**config.mk**
```make
export PLATFORM = ihp-sg13g2
export DESIGN_NAME = virtual_ds2431_mem_copy_scratchpad
export DESIGN_NICKNAME = d
export VERILOG_FILES = /design/src/rtl/virtual_ds2431_pkg.sv /design/src/rtl/posPulse.sv /design/src/rtl/virtual_ds2431_prog_timer.sv /design/src/rtl/virtual_ds2431_mem_copy_scratchpad.sv
export SDC_FILE = /design/constraint.sdc
export NUM_CORES = 1
export LEC_CHECK = 0
export ABC_AREA = 1
export BUFFER_PORTS_ARGS = -buffer_cell sg13g2_buf_1
export CAP_MARGIN = 20
export CORE_MARGIN = 35
export CORE_UTILIZATION = 50
export CTS_BUF_LIST = sg13g2_buf_4
export CTS_CLUSTER_DIAMETER = 80
export DETAILED_ROUTE_END_ITERATION = 7
export GPL_TIMING_DRIVEN = 1
export PLACE_DENSITY = 0.74
export SYNTH_ARGS = -nofsm -noshare
export SYNTH_HDL_FRONTEND = slang
export SYNTH_SLANG_ARGS = --single-unit
```
**constraint.sdc**
```tcl
create_clock -name clk -period 1.5 [get_ports clk]
set_input_delay 0.15 -clock clk [delete_from_list [all_inputs] [get_ports clk]]
set_output_delay 0.15 -clock clk [all_outputs]
set_load 0.01 [all_outputs]
```
**src/rtl/virtual_ds2431_pkg.sv**
```systemverilog
// rtl/virtual_ds2431_pkg.sv - shared encodings and constants for the virtual DS2431 command engines
package virtual_ds2431_pkg;

    typedef enum logic [2:0] {
        ST_IDLE   = 3'd0,
        ST_RX_TA1 = 3'd1,
        ST_RX_TA2 = 3'd2,
        ST_RX_ES  = 3'd3,
        ST_CHECK  = 3'd4,
        ST_PROG   = 3'd5,
        ST_TX_AA  = 3'd6
    } copy_state_t;

    localparam logic [7:0] CMD_COPY_SP  = 8'h55;
    localparam logic [7:0] AUTH_ES      = 8'h07;
    localparam logic [7:0] ROW_MAX_TA1  = 8'h87;
    localparam logic [7:0] AA_BYTE_DEF  = 8'hAA;
    localparam logic [7:0] BUS_IDLE     = 8'hFF;

    // Authorization: echoed TA1/TA2/E-S must match what Write Scratchpad stored,
    // the scratchpad must be full (E/S=7) and the target must be a real row.
    function automatic logic auth_ok(
        input logic [7:0] rx_ta1,
        input logic [7:0] rx_ta2,
        input logic [7:0] rx_es,
        input logic [7:0] ta1,
        input logic [7:0] ta2,
        input logic [2:0] es,
        input logic       wr_valid
    );
        return (rx_ta1 == ta1) && (rx_ta2 == ta2) && (rx_es == AUTH_ES) &&
               (es == 3'd7) && wr_valid && (ta2 == 8'h00) && (ta1 <= ROW_MAX_TA1);
    endfunction

endpackage

```
**src/rtl/posPulse.sv**
```systemverilog
// rtl/posPulse.sv - rising-edge detector producing a one-clk pulse
module posPulse (
    input  logic clk,
    input  logic nRst,
    input  logic i_sig,
    output logic o_pulse
);

    logic r_prev;

    // remember last level so the pulse fires only on a 0->1 change
    always_ff @(posedge clk or negedge nRst) begin
        if (!nRst) begin
            r_prev <= 1'b0;
        end else begin
            r_prev <= i_sig;
        end
    end

    assign o_pulse = i_sig & ~r_prev;

endmodule

```
**src/rtl/virtual_ds2431_prog_timer.sv**
```systemverilog
// rtl/virtual_ds2431_prog_timer.sv - tPROG counter, busy for exactly TPROG_CYCLES clks after start
module virtual_ds2431_prog_timer #(
    parameter int TPROG_CYCLES = 500000
) (
    input  logic clk,
    input  logic nRst,
    input  logic i_start,
    input  logic i_clear,
    output logic o_busy,
    output logic o_done
);

    localparam int CW = (TPROG_CYCLES > 1) ? $clog2(TPROG_CYCLES) : 1;
    localparam logic [CW-1:0] LAST = CW'(TPROG_CYCLES - 1);

    logic [CW-1:0] r_count;
    logic          r_busy;

    // count 0..TPROG_CYCLES-1 while busy; clear wins over start so an abort is final
    always_ff @(posedge clk or negedge nRst) begin
        if (!nRst) begin
            r_count <= '0;
            r_busy  <= 1'b0;
        end else if (i_clear) begin
            r_count <= '0;
            r_busy  <= 1'b0;
        end else if (i_start) begin
            r_count <= '0;
            r_busy  <= 1'b1;
        end else if (r_busy) begin
            if (r_count == LAST) begin
                r_busy <= 1'b0;
            end else begin
                r_count <= r_count + CW'(1);
            end
        end
    end

    assign o_busy = r_busy;
    assign o_done = r_busy && (r_count == LAST);

endmodule

```
**src/rtl/virtual_ds2431_mem_copy_scratchpad.sv**
```systemverilog
// rtl/virtual_ds2431_mem_copy_scratchpad.sv - Copy Scratchpad (55h) command engine
module virtual_ds2431_mem_copy_scratchpad
    import virtual_ds2431_pkg::*;
#(
    parameter int         TPROG_CYCLES = 500000,
    parameter logic [7:0] AA_BYTE      = AA_BYTE_DEF
) (
    input  logic        clk,
    input  logic        nRst,
    input  logic        cmdRunTrig,
    input  logic        endCmd,
    input  logic [7:0]  TA1,
    input  logic [7:0]  TA2,
    input  logic [2:0]  ES,
    input  logic        wrSpValid,
    input  logic [63:0] Scratchpad,
    input  logic        clrAA,
    input  logic [7:0]  receiveDat,
    input  logic        ByteTransDone,
    output logic [7:0]  sentDat,
    output logic        nRxTx,
    output logic        transTrig,
    output logic        memWrEn,
    output logic [4:0]  memWrRow,
    output logic [63:0] memWrDat,
    output logic        aaFlag,
    output logic        cmdDone,
    output logic        cmdFailed
);

    copy_state_t r_state;
    logic [7:0]  r_ta1;
    logic [7:0]  r_ta2;
    logic        r_accept;

    logic w_runEdge;
    logic w_endEdge;
    logic w_doneEdge;
    logic w_authOk;
    logic w_timerStart;
    logic w_timerClear;
    logic w_timerBusy;
    logic w_timerDone;

    posPulse u_run_edge  (.clk(clk), .nRst(nRst), .i_sig(cmdRunTrig),    .o_pulse(w_runEdge));
    posPulse u_end_edge  (.clk(clk), .nRst(nRst), .i_sig(endCmd),        .o_pulse(w_endEdge));
    posPulse u_done_edge (.clk(clk), .nRst(nRst), .i_sig(ByteTransDone), .o_pulse(w_doneEdge));

    // E/S byte is judged straight off receiveDat on its done edge so the write strobe follows by one clk
    assign w_authOk     = auth_ok(r_ta1, r_ta2, receiveDat, TA1, TA2, ES, wrSpValid);
    assign w_timerStart = (r_state == ST_CHECK) && r_accept && !w_runEdge && !w_endEdge;
    assign w_timerClear = w_runEdge | w_endEdge;

    virtual_ds2431_prog_timer #(
        .TPROG_CYCLES(TPROG_CYCLES)
    ) u_prog_timer (
        .clk    (clk),
        .nRst   (nRst),
        .i_start(w_timerStart),
        .i_clear(w_timerClear),
        .o_busy (w_timerBusy),
        .o_done (w_timerDone)
    );

    // command FSM: start edge beats abort edge beats normal sequencing; clrAA beats an aaFlag set
    always_ff @(posedge clk or negedge nRst) begin
        if (!nRst) begin
            r_state   <= ST_IDLE;
            r_ta1     <= 8'h00;
            r_ta2     <= 8'h00;
            r_accept  <= 1'b0;
            sentDat   <= BUS_IDLE;
            nRxTx     <= 1'b0;
            transTrig <= 1'b0;
            memWrEn   <= 1'b0;
            memWrRow  <= 5'd0;
            memWrDat  <= 64'd0;
            aaFlag    <= 1'b0;
            cmdDone   <= 1'b1;
            cmdFailed <= 1'b0;
        end else begin
            transTrig <= 1'b0;
            memWrEn   <= 1'b0;
            if (w_runEdge) begin
                r_state   <= ST_RX_TA1;
                cmdDone   <= 1'b0;
                cmdFailed <= 1'b0;
                nRxTx     <= 1'b0;
                sentDat   <= BUS_IDLE;
                transTrig <= 1'b1;
            end else if (w_endEdge) begin
                r_state <= ST_IDLE;
                nRxTx   <= 1'b0;
                sentDat <= BUS_IDLE;
            end else begin
                case (r_state)
                    ST_IDLE: begin
                        nRxTx   <= 1'b0;
                        sentDat <= BUS_IDLE;
                    end
                    ST_RX_TA1: begin
                        if (w_doneEdge) begin
                            r_ta1     <= receiveDat;
                            r_state   <= ST_RX_TA2;
                            transTrig <= 1'b1;
                        end
                    end
                    ST_RX_TA2: begin
                        if (w_doneEdge) begin
                            r_ta2     <= receiveDat;
                            r_state   <= ST_RX_ES;
                            transTrig <= 1'b1;
                        end
                    end
                    ST_RX_ES: begin
                        if (w_doneEdge) begin
                            r_accept <= w_authOk;
                            r_state  <= ST_CHECK;
                            if (w_authOk) begin
                                memWrEn  <= 1'b1;
                                memWrRow <= TA1[7:3];
                                memWrDat <= Scratchpad;
                                aaFlag   <= 1'b1;
                            end else begin
                                cmdFailed <= 1'b1;
                                cmdDone   <= 1'b0;
                            end
                        end
                    end
                    ST_CHECK: begin
                        r_state <= r_accept ? ST_PROG : ST_IDLE;
                    end
                    ST_PROG: begin
                        // an idle timer here means the count was lost; leave rather than hang
                        if (w_timerDone || !w_timerBusy) begin
                            sentDat   <= AA_BYTE;
                            nRxTx     <= 1'b1;
                            transTrig <= 1'b1;
                            cmdDone   <= 1'b1;
                            r_state   <= ST_TX_AA;
                        end
                    end
                    ST_TX_AA: begin
                        if (w_doneEdge) begin
                            transTrig <= 1'b1;
                        end
                    end
                    default: begin
                        r_state <= ST_IDLE;
                    end
                endcase
            end
            if (clrAA) begin
                aaFlag <= 1'b0;
            end
        end
    end

endmodule

```
; Word-level counts from Yosys, hierarchy flattened
; Index checks and enable logic that the tools add are counted.
[totals]
register_bits = 126
in_bits = 98
output_inout_bits = 83
word_cells = 139
[classes]
n_addsub = 1
order_cmp = 1
eq_ne = 24
n_mux = 50
bitwise_logic = 9
n_reduce_logical = 36
[op_table]
columns = cell, count
row1 = 19-bit 2-to-1 mux, 4
row2 = 1-bit 2-to-1 mux, 31
row3 = 8-bit 2-to-1 mux, 3
row4 = 3-bit 2-to-1 mux, 7
row5 = 5-bit AND reduction, 4
row6 = 19-bit by 1-bit adder with 19-bit output (second input constant), 1
row7 = 19-bit equality test (second input constant), 1
row8 = 3-bit case mux with 6 select lines, 1
row9 = 8-bit equality test, 2
row10 = 8-bit case mux with 2 select lines, 1
row11 = 4-bit AND reduction, 4
row12 = 3-bit equality test (second input constant), 4
row13 = 4-bit by 3-bit != test with 1-bit output (second input constant), 3
row14 = 1-bit logical AND, 10
row15 = 2-bit nonzero test, 5
row16 = 8-bit by 3-bit equality test with 1-bit output (second input constant), 1
row17 = 8-bit <= comparator (second input constant), 1
row18 = 8-bit logical NOT, 1
row19 = 2-bit != test (second input constant), 4
row20 = 3-bit by 2-bit equality test with 1-bit output (second input constant), 2
row21 = 3-bit by 1-bit != test with 1-bit output (second input constant), 2
row22 = 3-bit != test (second input constant), 2
row23 = 1-bit case mux with 2 select lines, 3
row24 = 3-bit nonzero test, 2
row25 = other kinds (13), 22

; Logic depth before layout (Yosys ltp)
; Gate-level depths: netlist of run 1.
[depth]
word_depth = 13
depth_mapped = 14
mapped_depth_nobuf = 12

; Hierarchy
; From an unflattened synthesis of run 1, not the netlist that was laid out.
[unflattened]
cells_unflattened = 520
area_unflattened_um2 = 10155.1
[by_module_without_submodules]
columns = module, n_inst, cells_per_inst, area_each_um2, seq_area_each_um2
row1 = virtual_ds2431_mem_copy_scratchpad, 1, 386, 8103.0, 4702.9
row2 = virtual_ds2431_prog_timer, 1, 125, 1850.7, 979.8
row3 = posPulse, 3, 3, 67.1, 49.0

; Least setup slack after synthesis of run 1
; OpenSTA, ideal clock, no wires.
[synth_timing]
path_kind = register to register
start = register r_ta1[5]
end = register memWrDat[0]
setup_time_ns = 0.126
t_arrival_ns = 1.002
t_required_ns = 1.374
slack_ns = 0.372
path_stages_with_launch = 14
n_path_buf = 3
period_less_slack_ns = 1.128
cell_sequence = dfrbpq_1 -> inv_1 -> nand2_1 -> nand2_1 -> nor2_1 -> nand2_1 -> nor2b_2 -> nand3_1 -> inv_2 -> nand2_2 -> buf_4 -> buf_16 -> buf_16 -> o21ai_1
[synth_via]
elab_chain_cells = 8
[synth_rtl]
columns = item, line
row1 = start: declaration, virtual_ds2431_mem_copy_scratchpad.sv:32  ; logic [7:0] r_ta1;
row2 = start signal: assignment, virtual_ds2431_mem_copy_scratchpad.sv:103  ; r_ta1 <= receiveDat;
row3 = 8-bit equality test, virtual_ds2431_pkg.sv:31  ; return (rx_ta1 == ta1) && (rx_ta2 == ta2) && (rx_es == AUTH_ES) &&
row4 = 1-bit logical AND (3 in a row), virtual_ds2431_pkg.sv:31
row5 = 1-bit logical AND (3 in a row), virtual_ds2431_pkg.sv:32  ; (es == 3'd7) && wr_valid && (ta2 == 8'h00) && (ta1 <= ROW_MAX_TA1);
row6 = 5-bit AND reduction (no source line), n/a
row7 = end signal: assignment, virtual_ds2431_mem_copy_scratchpad.sv:122  ; memWrDat <= Scratchpad;
row8 = end: declaration, virtual_ds2431_mem_copy_scratchpad.sv:25  ; output logic [63:0] memWrDat,
; Every way passes these cells.
; A chain may end at the register's enable or synchronous reset.

; Worst setup path after layout of run 1
[layout_timing]
start = input receiveDat[7]
end = register memWrDat[53]
[layout_via]
elab_chain_cells = 7
[layout_rtl]
columns = item, line
row1 = start: declaration, virtual_ds2431_mem_copy_scratchpad.sv:18  ; input logic [7:0] receiveDat,
row2 = 8-bit by 3-bit equality test with 1-bit output, virtual_ds2431_pkg.sv:31
row3 = 1-bit logical AND (2 in a row), virtual_ds2431_pkg.sv:31
row4 = 1-bit logical AND (3 in a row), virtual_ds2431_pkg.sv:32
row5 = 5-bit AND reduction (no source line), n/a
; Every way passes these cells.

==> results of run 1 <==
## sequential cells by signal, summed over array words and instances, names as in the netlist
name	cells
u_run_edge.r_prev	1
cmdFailed	1
transTrig	1
u_done_edge.r_prev	1
memWrRow	5
r_ta1	8
r_ta2	8
u_prog_timer.r_count	19
u_prog_timer.o_busy	1
u_end_edge.r_prev	1
aaFlag	1
nRxTx	1
r_accept	1
memWrEn	1
cmdDone	1
sentDat	1
memWrDat	64
r_state	3
## layout make-up
type,instances,area (um2)
repair buffers,315,3070
tie cells,4,29.0
flip-flops and latches,119,5840
multi-input cells,408,3650
inverters,123,720
clock buffers,49,711
fillers,1019,7100
clock inverters,9,49.0
## through the flow
step | cells | area (um2) | utilization [%] | TNS, ps | hold WS [ps]
2_1_floorplan | 683 | 10900 | - | 0 | 182
3_3_place_gp | 892 | 12000 | 56.9 | 0 | 247
3_5_place_dp | 892 | 12000 | 56.9 | 0 | 246
4_1_cts | 1025 | 14000 | 66.2 | 0 | 7.86
5_1_grt | 1027 | 14100 | 66.5 | -3.10 | 9.39
6_report | 1027 | 14100 | 66.5 | 0 | 21.0
## path summary, 6_finish.rpt
path	to	start	depth (start not counted)
max	memWrDat[53]	receiveDat[7]	14
min	r_ta2[0]	receiveDat[0]	3
max reg2reg	memWrDat[53]	r_ta2[6]	12
min reg2reg	memWrDat[24]	memWrDat[24]	2
max in group asynchronous	memWrDat[9]	nRst	3
min in group asynchronous	memWrDat[22]	nRst	2
## per-layer routing
metal | wire length (um) | global-route usage (%) | vias to the layer above
Metal1 | - | - | 2903
Metal2 | 16100 | 21.1 | 2697
Metal3 | 11500 | 11.4 | 201
Metal4 | 1360 | 0.306 | 0
Metal5 | 0 | 0 | -
## placed cells by master, fill, tap and decap left out
cell type      netlist  final
buf_1                7    221
buf_4                5     59
nor2_1              44     42
nor4_1               4      4
nand3b_1             3      3
nand4_1              7      7
tiehi                1      4
dfrbpq_2             0      4
nor2_2              10     12
nor2b_2              5      5
dlygate4sd3_1        0     75
inv_4                6      6
nor3_1              13     13
a22oi_1              4      4
xor2_1               1      1
nor3_2               4      4
a21oi_1             21     21
nand2b_2             1      1
nand3_1             22     22
xnor2_1              3      3
nor2b_1              6      6
a21o_1               3      3
buf_8                2      1
nand2_2             39     40
nand2b_1            10     10
inv_2               10     10
buf_2                4      8
nand2_1            106    105
dfrbpq_1           119    115
o21ai_1             98     98
and2_1               4      4
inv_1              107    116
## repair_timing
item                       CTS  global route
gates resized for setup      0            11
hold buffers                75             0
setup endpoints to repair    0            59
setup buffers                0             2
hold endpoints to repair    79             0
## logic make-up (layout without fill, tap and decap cells)
family | Yosys count | count (layout) | synth area share, %
xor gates and xnor gates | 4 | 4 | 0.532
buffers and inverters | 152 | 496 | 13.1
DFF | 119 | 119 | 53.5
and+or+nand+nor | 278 | 278 | 22.2
other | 1 | 4 | 0.0666
AOI/OAI and AO/OA | 126 | 126 | 10.6
## worst register-to-register path, delay by kind of cell (launching register included)
kind,cells,stage delay [ps]
AOI/OAI and AO/OA,1,140
DFF,1,210
buffers and inverters,4,360
and+or+nand+nor,7,590
## report_power, final
part           switching, mW  internal [mW]  total (mW)
clock                  0.892           1.21        2.10
sequential             0.144           4.62        4.76
combinational          0.454          0.411       0.865
total                   1.49           6.23        7.72
==> impl_metrics.csv, run 1 <==
group,metric,value,unit
layout,nNetsFinal,1118,
routing,wl_per_cell,28.2,um
floorplanning,nWellTaps,0,
routing,vias_per_cell,5.65,
routing,drt_iter0_markers,391,
critical_path,r2r_slack,80,ps
routing,wl,28900,um
sta,slew_viol_final,0,
clocking,cts_made_buffers,49,
sta,timing.fmax,680,MHz
placed_design,detailed_place_hpwl,20100,um
sta,hold_viol,0,
sta,fin_skew,15.2,ps
floorplanning,io_pins,181,
sta,fin_crit,1470,ps
clocking,insertion_delay,380,ps
yosys,ys_ff_latch,119,
job,cap_violations,0,
routing,firstDrtPassIters,5,
outcome,violations,"max-fanout violations",
grt,grt_pass1_wl,42600,um
clocking,h-tree-depth,5,
clocking,clk_path_buf_depth,3,
yosys,ys_top_cells_by_area,"dfrbpq_1, o21ai_1, nand2_1, inv_1, buf_16",
yosys,synth_top_area_share,53.5,%
sta,slew_headroom,89.0,%
floorplanning,dieArea,47400,um2
sta,setup_viol,0,
layout,area_growth,29.0,%
critical_path,critPathKind,"in -> reg",
yosys,synth_commonest_cells,"dfrbpq_1, inv_1, nand2_1",
clocking,cts_tree,"built",
sta,drv_fanout,1,
min_path,hold_class,"in -> reg",
yosys,post-synth-top-count-cell,"dfrbpq_1",
placed_design,io_buffers,176,
sta,setup_slack,30.1,ps
critical_path,crit_fanout,8,
yosys,synth.yosys.warnings,1,
layout,antenna_cells,0,
clocking,clk_pin_slew,40,ps
pwr,p_total,7.72,mW
floorplanning,die_h,218,um
placed_design,place_ws,44.9,ps
yosys,netlist_area,10900,um2
yosys,postSynthAreaPerCell,16.0,um2
pwr,peakVddDrop,0.0116,V
critical_path,cp_num_buf_inv,6,
critical_path,end_kind,"flop",
layout,drive_gt1_share,14.6,%
critical_path,max_stage_delay,370,ps
grt,grt_overflow,0,
critical_path,path_cells,"dlygate4sd3_1, buf_1, nor2_2, nand2_1, nor2_1, nand2_1, nor2_2, nand3_1, inv_2, nand2_2, buf_8, buf_4, buf_4, o21ai_1",
yosys,syn_inst,680,
grt,grt_pass1_vias,5875,
critical_path,crit_slowest_cell,"dlygate4sd3_1",
critical_path,crit_path_start_kind,"input pin",
clocking,cts-root-buf,"buf_4",
floorplanning,initial_core_util,51.5,%
yosys,synth_top_area_cell,"dfrbpq_1",
yosys,synth.distinct_cells,31,
sta,worst_slew_pin_slew,275,ps
grt,track_usage,7.95,%
floorplanning,core-area,21200,um2
placed_design,gp_congestion,0.580,
critical_path,cp_data_required_time,1730,ps
routing,ant_nets,0,
floorplanning,num_rows,38,
yosys,ys_seq_area_share,53.5,%
critical_path,crit_family,"buffers and inverters",
routing,vias,5801,
pwr,leakagePower,537,nW
floorplanning,die_x,218,um
grt,antenna_found_initial,0,
outcome,outcome,"finished, violations left",
pwr,p_per_area,549,nW/um2
critical_path,critical_path_arrival,1700,ps
routing,drc_errors,0,
clocking,cts.sink_count,119,
sta,fin_crit_sh,98.0,%
grt,grt_max_degree,17,
yosys,synthFlopType,"dfrbpq_1",
No activity file was read; power rests on OpenSTA's default activity.
==> run 2: changes to the inputs <==
- CELL_PAD_IN_SITES_DETAIL_PLACEMENT: default -> 1
- CELL_PAD_IN_SITES_GLOBAL_PLACEMENT: default -> 2
- CORE_UTILIZATION: 50 -> 35
- PLACE_DENSITY: 0.74 -> 0.8
==> impl_metrics.csv, run 2 (synthesis results as in run 1) <==
group,metric,value,unit
placed_design,place_ws,14.8,ps
outcome,outcome,"finished, violations left",
layout,mostFrequentLayoutCells,"buf_1, inv_1, dfrbpq_1",
grt,antenna_found_initial,0,
critical_path,crit_fanout,7,
min_path,min_to,"memWrRow[3]",
layout,drive_gt1_share,15.3,%
routing,ant_nets,0,
placed_design,io_buffers,176,
outcome,violations,"max-fanout violations",
critical_path,crit_path_start_kind,"input pin",
critical_path,r2r_start,"r_ta1[0]",
floorplanning,core-area,30000,um2
grt,track_usage,6.61,%
routing,vias,5543,
sta,tns,0,ps
sta,rsz0062_at_grt,"no",
pwr,peakVddDrop,0.0135,V
placed_design,detailed_place_hpwl,23000,um
sta,fin_skew,12.2,ps
critical_path,critical_path_arrival,1620,ps
clocking,cts_tree,"built",
min_path,hold_class,"in -> reg",
clocking,h-tree-depth,5,
routing,metal4_length,731,um
placed_design,gp_congestion,0.553,
critical_path,r2r_slack,150,ps
routing,vias_per_cell,5.35,
layout,area_growth,30.4,%
floorplanning,num_rows,45,
clocking,cts_setup_buffers,0,
clocking,insertion_delay,390,ps
grt,grt_pass1_vias,6018,
sta,fin_crit_sh,92.2,%
routing,wl,30500,um
pwr,p_total,7.77,mW
clocking,clk_pin_slew,40,ps
sta,fin_crit,1380,ps
sta,setup_viol,0,
layout,final_common_cell,"buf_1",
placed_design,dpl_cell_area,12100,um2
floorplanning,initial_core_util,36.4,%
routing,drc_errors,0,
routing,drt_iter0_markers,254,
min_path,hp-start,"TA1[6]",
clocking,clk_path_buf_depth,3,
layout,nNetsFinal,1127,
floorplanning,die_x,247,um
sta,worst_slew_pin_slew,307,ps
critical_path,critPathKind,"in -> reg",
floorplanning,die_h,247,um
routing,firstDrtPassIters,4,
sta,slew_headroom,87.8,%
pwr,p_per_area,547,nW/um2
critical_path,cp_data_required_time,1740,ps
sta,slew_viol_final,0,
sta,drv_fanout,1,
floorplanning,io_pins,181,
grt,grt_pass1_wl,44900,um
layout,stdcell_area,14200,um2
layout,antenna_cells,0,
min_path,min_path_cells,3,
routing,wl_per_cell,29.4,um
layout,regMostFlops,"memWrDat",
routing,route.metal3.wl,12300,um
critical_path,r2r_end,"memWrDat[18]",
critical_path,reg2reg_depth,12,
floorplanning,nWellTaps,0,
sta,hold_viol,0,
critical_path,end_kind,"flop",
sta,setup_slack,116,ps
job,cap_violations,0,
routing,wl_metal2,17400,um
clocking,cts_made_buffers,49,
clocking,cts-root-buf,"buf_4",
floorplanning,dieArea,60800,um2
sta,timing.fmax,723,MHz
clocking,cts.sink_count,119,
pwr,leakagePower,963,nW
layout,reg_top3,"memWrDat: 64 flops, u_prog_timer.r_count: 19 flops",
layout,largest_register_ffs,64,
grt,grt_max_degree,17,
grt,grt_overflow,0,
## run 2: cell types whose count changed in the layout (fill, tap and decap cells not counted), sizes merged
cell         before  now
buf             289  293
dlygate4sd3      75   80
## run 2: per-stage QoR
stage	hold WS, ps	std cells	utilization [%]
after global routing	23.8	1036	47.5
after CTS	9.38	1036	47.3
after detailed placement	256	898	40.4
after global placement	253	898	40.4
after floorplan	182	683	-
final	54.8	1036	47.5
## run 2: per-layer routing
metal,up-vias,global-route usage (%),share of wire [%]
Metal3,66,9.80,40
Metal4,0,0.314,2.4
Metal2,2544,17.0,57
Metal1,2933,-,-
Metal5,-,0,0
## run 2: repair_timing
item / in CTS / in global routing
endpoints found under the hold margin: 86 / 0
gates resized for setup: 0 / 14
setup endpoints to repair: 0 / 56
hold buffers: 80 / 0
## run 2: critical path, stage by stage
cell           delay [ps]
dlygate4sd3_1         370
buf_1                 130
xor2_1                140
nor2_1                 80
nand2_1                70
nor2b_2                50
nand3_1               120
inv_2                  50
nand2_2                60
buf_8                 100
buf_4                  90
buf_1                 110
o21ai_1               110
## run 2: worst max-delay path by stage
| stage | start | to | cells past startpoint |
|---|---|---|---|
| finish | TA1[3] | memWrDat[18] | 13 |
| global route | receiveDat[3] | memWrDat[56] | 14 |
| CTS | r_ta2[0] | memWrDat[51] | 12 |
| detailed placement | TA2[0] | memWrDat[18] | 13 |
| global placement | TA2[0] | memWrDat[51] | 13 |
| floorplan | r_ta1[5] | memWrDat[0] | 13 |
## run 2: cell type report
type	count	area (um2)
clock inverter	9	49.0
tie	4	29.0
timing repair buffer	324	3210
multi-input combinational	408	3660
clock buffer	49	711
fill	2139	15700
inverter	123	720
sequential	119	5840
## run 2: power breakdown
part	internal [mW]	total, mW	switching [mW]
sequential	4.62	4.76	0.143
combinational	0.430	0.907	0.477
clock	1.21	2.11	0.899
total	6.25	7.77	1.52
==> run 3: changes to the inputs <==
- ABC_AREA: 1 -> default
- CORE_UTILIZATION: 35 -> 37
==> impl_metrics.csv, run 3 <==
group,metric,value,unit
outcome,outcome,"finished, violations left",
outcome,violations,"max-fanout violations",
sta,fin_crit,1490,ps
sta,setup_viol,0,
clocking,insertion_delay,390,ps
sta,timing.fmax,671,MHz
layout,nNetsFinal,883,
layout,area_growth,34.9,%
floorplanning,initial_core_util,38.3,%
critical_path,crit_fanout,8,
grt,grt_max_degree,17,
critical_path,crit_slowest_cell,"dlygate4sd3_1",
routing,drc_errors,0,
critical_path,crit_family,"buffers and inverters",
layout,multiInputGateArea,3590,um2
sta,fin_crit_sh,99.3,%
routing,drt_iter0_markers,231,
sta,tns,0,ps
layout,drive_gt1_share,10.6,%
sta,hold_viol,0,
sta,fin_hold_ws,42.6,ps
placed_design,place_ws,-41.9,ps
critical_path,end_kind,"flop",
grt,grt_pass1_wl,42500,um
yosys,ys_ff_latch,119,
clocking,clk_pin_slew,40,ps
floorplanning,dieArea,54900,um2
critical_path,path_cells,"dlygate4sd3_1, buf_1, xor2_1, nor4_2, and4_1, and4_1, buf_8, buf_8, buf_8, mux2_1",
critical_path,critPathKind,"in -> reg",
grt,grt_pass1_vias,5224,
layout,mostFrequentLayoutCells,"buf_1, dfrbpq_1, mux2_1",
routing,ant_nets,0,
sta,rsz0062_at_grt,"yes",
clocking,h-tree-depth,5,
yosys,synth_top_area_cell,"dfrbpq_1",
min_path,hold_class,"in -> reg",
critical_path,r2r_start,"r_ta1[0]",
job,cap_violations,0,
sta,drv_fanout,1,
grt,track_usage,7.05,%
yosys,synth.yosys.warnings,1,
layout,regArea,5830,um2
sta,worst_slew_pin_slew,278,ps
critical_path,cp_num_buf_inv,5,
yosys,ys_seq_area_share,58.4,%
layout,stdcell_area,13500,um2
clocking,clk_path_buf_depth,3,
yosys,post-synth-top-count-cell,"dfrbpq_1",
routing,firstDrtPassIters,4,
yosys,synth_top_area_share,58.4,%
critical_path,critical_path_arrival,1760,ps
layout,fin_util,51.6,%
placed_design,io_buffers,176,
floorplanning,die_h,234,um
sta,slew_viol_final,0,
yosys,synth.distinct_cells,33,
critical_path,cp-startpoint,"TA1[6]",
placed_design,dpl_cell_area,11400,um2
floorplanning,io_pins,181,
pwr,p_total,7.57,mW
pwr,p_per_area,562,nW/um2
layout,fin_cells,792,
placed_design,dp.cells,653,
floorplanning,core-area,26100,um2
yosys,synth_commonest_cells,"dfrbpq_1, mux2_1, nor2_1",
layout,fill_cells,1668,
yosys,ys_top_cells_by_area,"dfrbpq_1, mux2_1, buf_16, nor2_1, mux2_2",
critical_path,crit_cells,10,
clocking,cts-root-buf,"buf_4",
grt,antenna_found_initial,0,
yosys,netlist_area,9980,um2
placed_design,gp_congestion,0.581,
critical_path,max_stage_delay,360,ps
critical_path,cp_data_required_time,1770,ps
clocking,cts_tree,"built",
sta,slew_headroom,88.9,%
layout,largest_register_ffs,64,
critical_path,cp-endpoint,"memWrDat[31]",
floorplanning,nWellTaps,0,
yosys,synthFlopType,"dfrbpq_1",
floorplanning,die_x,234,um
layout,regMostFlops,"memWrDat",
floorplanning,num_rows,42,
layout,antenna_cells,0,
placed_design,detailed_place_hpwl,21300,um
critical_path,r2r_slack,50,ps
grt,grt_overflow,0,
pwr,peakVddDrop,0.0121,V
yosys,syn_inst,443,
layout,final_common_cell,"buf_1",
routing,wl_per_cell,37.3,um
clocking,cts_made_buffers,49,
sta,fin_skew,15.5,ps
critical_path,reg2reg_depth,8,
critical_path,crit_path_start_kind,"input pin",
clocking,cts.sink_count,119,
layout,reg_top3,"memWrDat: 64 flops, u_prog_timer.r_count: 19 flops",
routing,vias,4682,
routing,vias_per_cell,5.91,
sta,setup_slack,10.1,ps
yosys,postSynthAreaPerCell,22.5,um2
pwr,leakagePower,805,nW
routing,wl,29600,um
critical_path,r2r_end,"memWrDat[31]",
critical_path,worst_path_most_repeated_cell,"buf_8",
-- run 3: cell count changes after synthesis, sizes merged, moves of 4 or more --
cell | before | now
o21ai | 98 | 13
nand2 | 145 | 8
a221oi | 0 | 5
nor2 | 54 | 35
xor2 | 1 | 8
a21oi | 21 | 9
nor4 | 4 | 9
and2 | 4 | 14
mux2 | 0 | 93
and4 | 0 | 9
nand4 | 7 | 11
a22oi | 4 | 0
nand3 | 22 | 10
inv | 123 | 17
-- run 3: routing by layer --
layer / wire, um / track usage, %
Metal2: 17700 / 19.1
Metal3: 11300 / 9.86
Metal4: 603 / 0.164
Metal5: 0 / 0
-- run 3: worst register-to-register path: cells and delay by family, from the launching register on --
kind                   cells  stage delay, ps
XOR/XNOR                   1             120
buffers and inverters      3             280
multiplexers               1             190
AND/OR/NAND/NOR            3             560
flip-flops                 1             190
-- run 3: cell families (layout without fill, tap and decap cells) --
| logic type | count (synthesis) | count (layout) | share of synthesized area (%) |
|---|---|---|---|
| buffers and inverters | 46 | 392 | 5.87 |
| AOI/OAI and AO/OA | 29 | 29 | 2.98 |
| xor gates and xnor gates | 14 | 14 | 2.04 |
| DFF | 119 | 119 | 58.4 |
| and+or+nand+nor | 141 | 141 | 13.6 |
| other | 1 | 4 | 0.0727 |
| muxes | 93 | 93 | 17.0 |
-- run 3: worst min path at each step --
stage,end,start,cells after the start
after floorplan,u_done_edge.r_prev,ByteTransDone,0
after global placement,u_done_edge.r_prev,ByteTransDone,1
after detailed placement,u_end_edge.r_prev,endCmd,1
after CTS,r_ta2[0],receiveDat[0],3
after global routing,r_ta1[0],receiveDat[0],3
final,r_ta2[0],receiveDat[0],3
-- run 3: cell type report --
class                   count  area share [%]
inverters                  17           0.688
flip-flops and latches    119            43.3
repair buffers            317            23.5
multi-input cells         277            26.6
tie cells                   4           0.216
clock inverters             9           0.364
clock buffers              49            5.29
-- run 3: what timing repair did --
item,4_1_cts,5_1_grt
hold endpoints to repair,78,0
hold buffers,75,0
setup buffers,0,6
gates resized for setup,0,4
setup endpoints to repair,0,59
-- run 3: power by group --
part / switching (mW) / internal, mW
registers: 0.112 / 4.61
logic: 0.324 / 0.391
clock network: 0.924 / 1.21
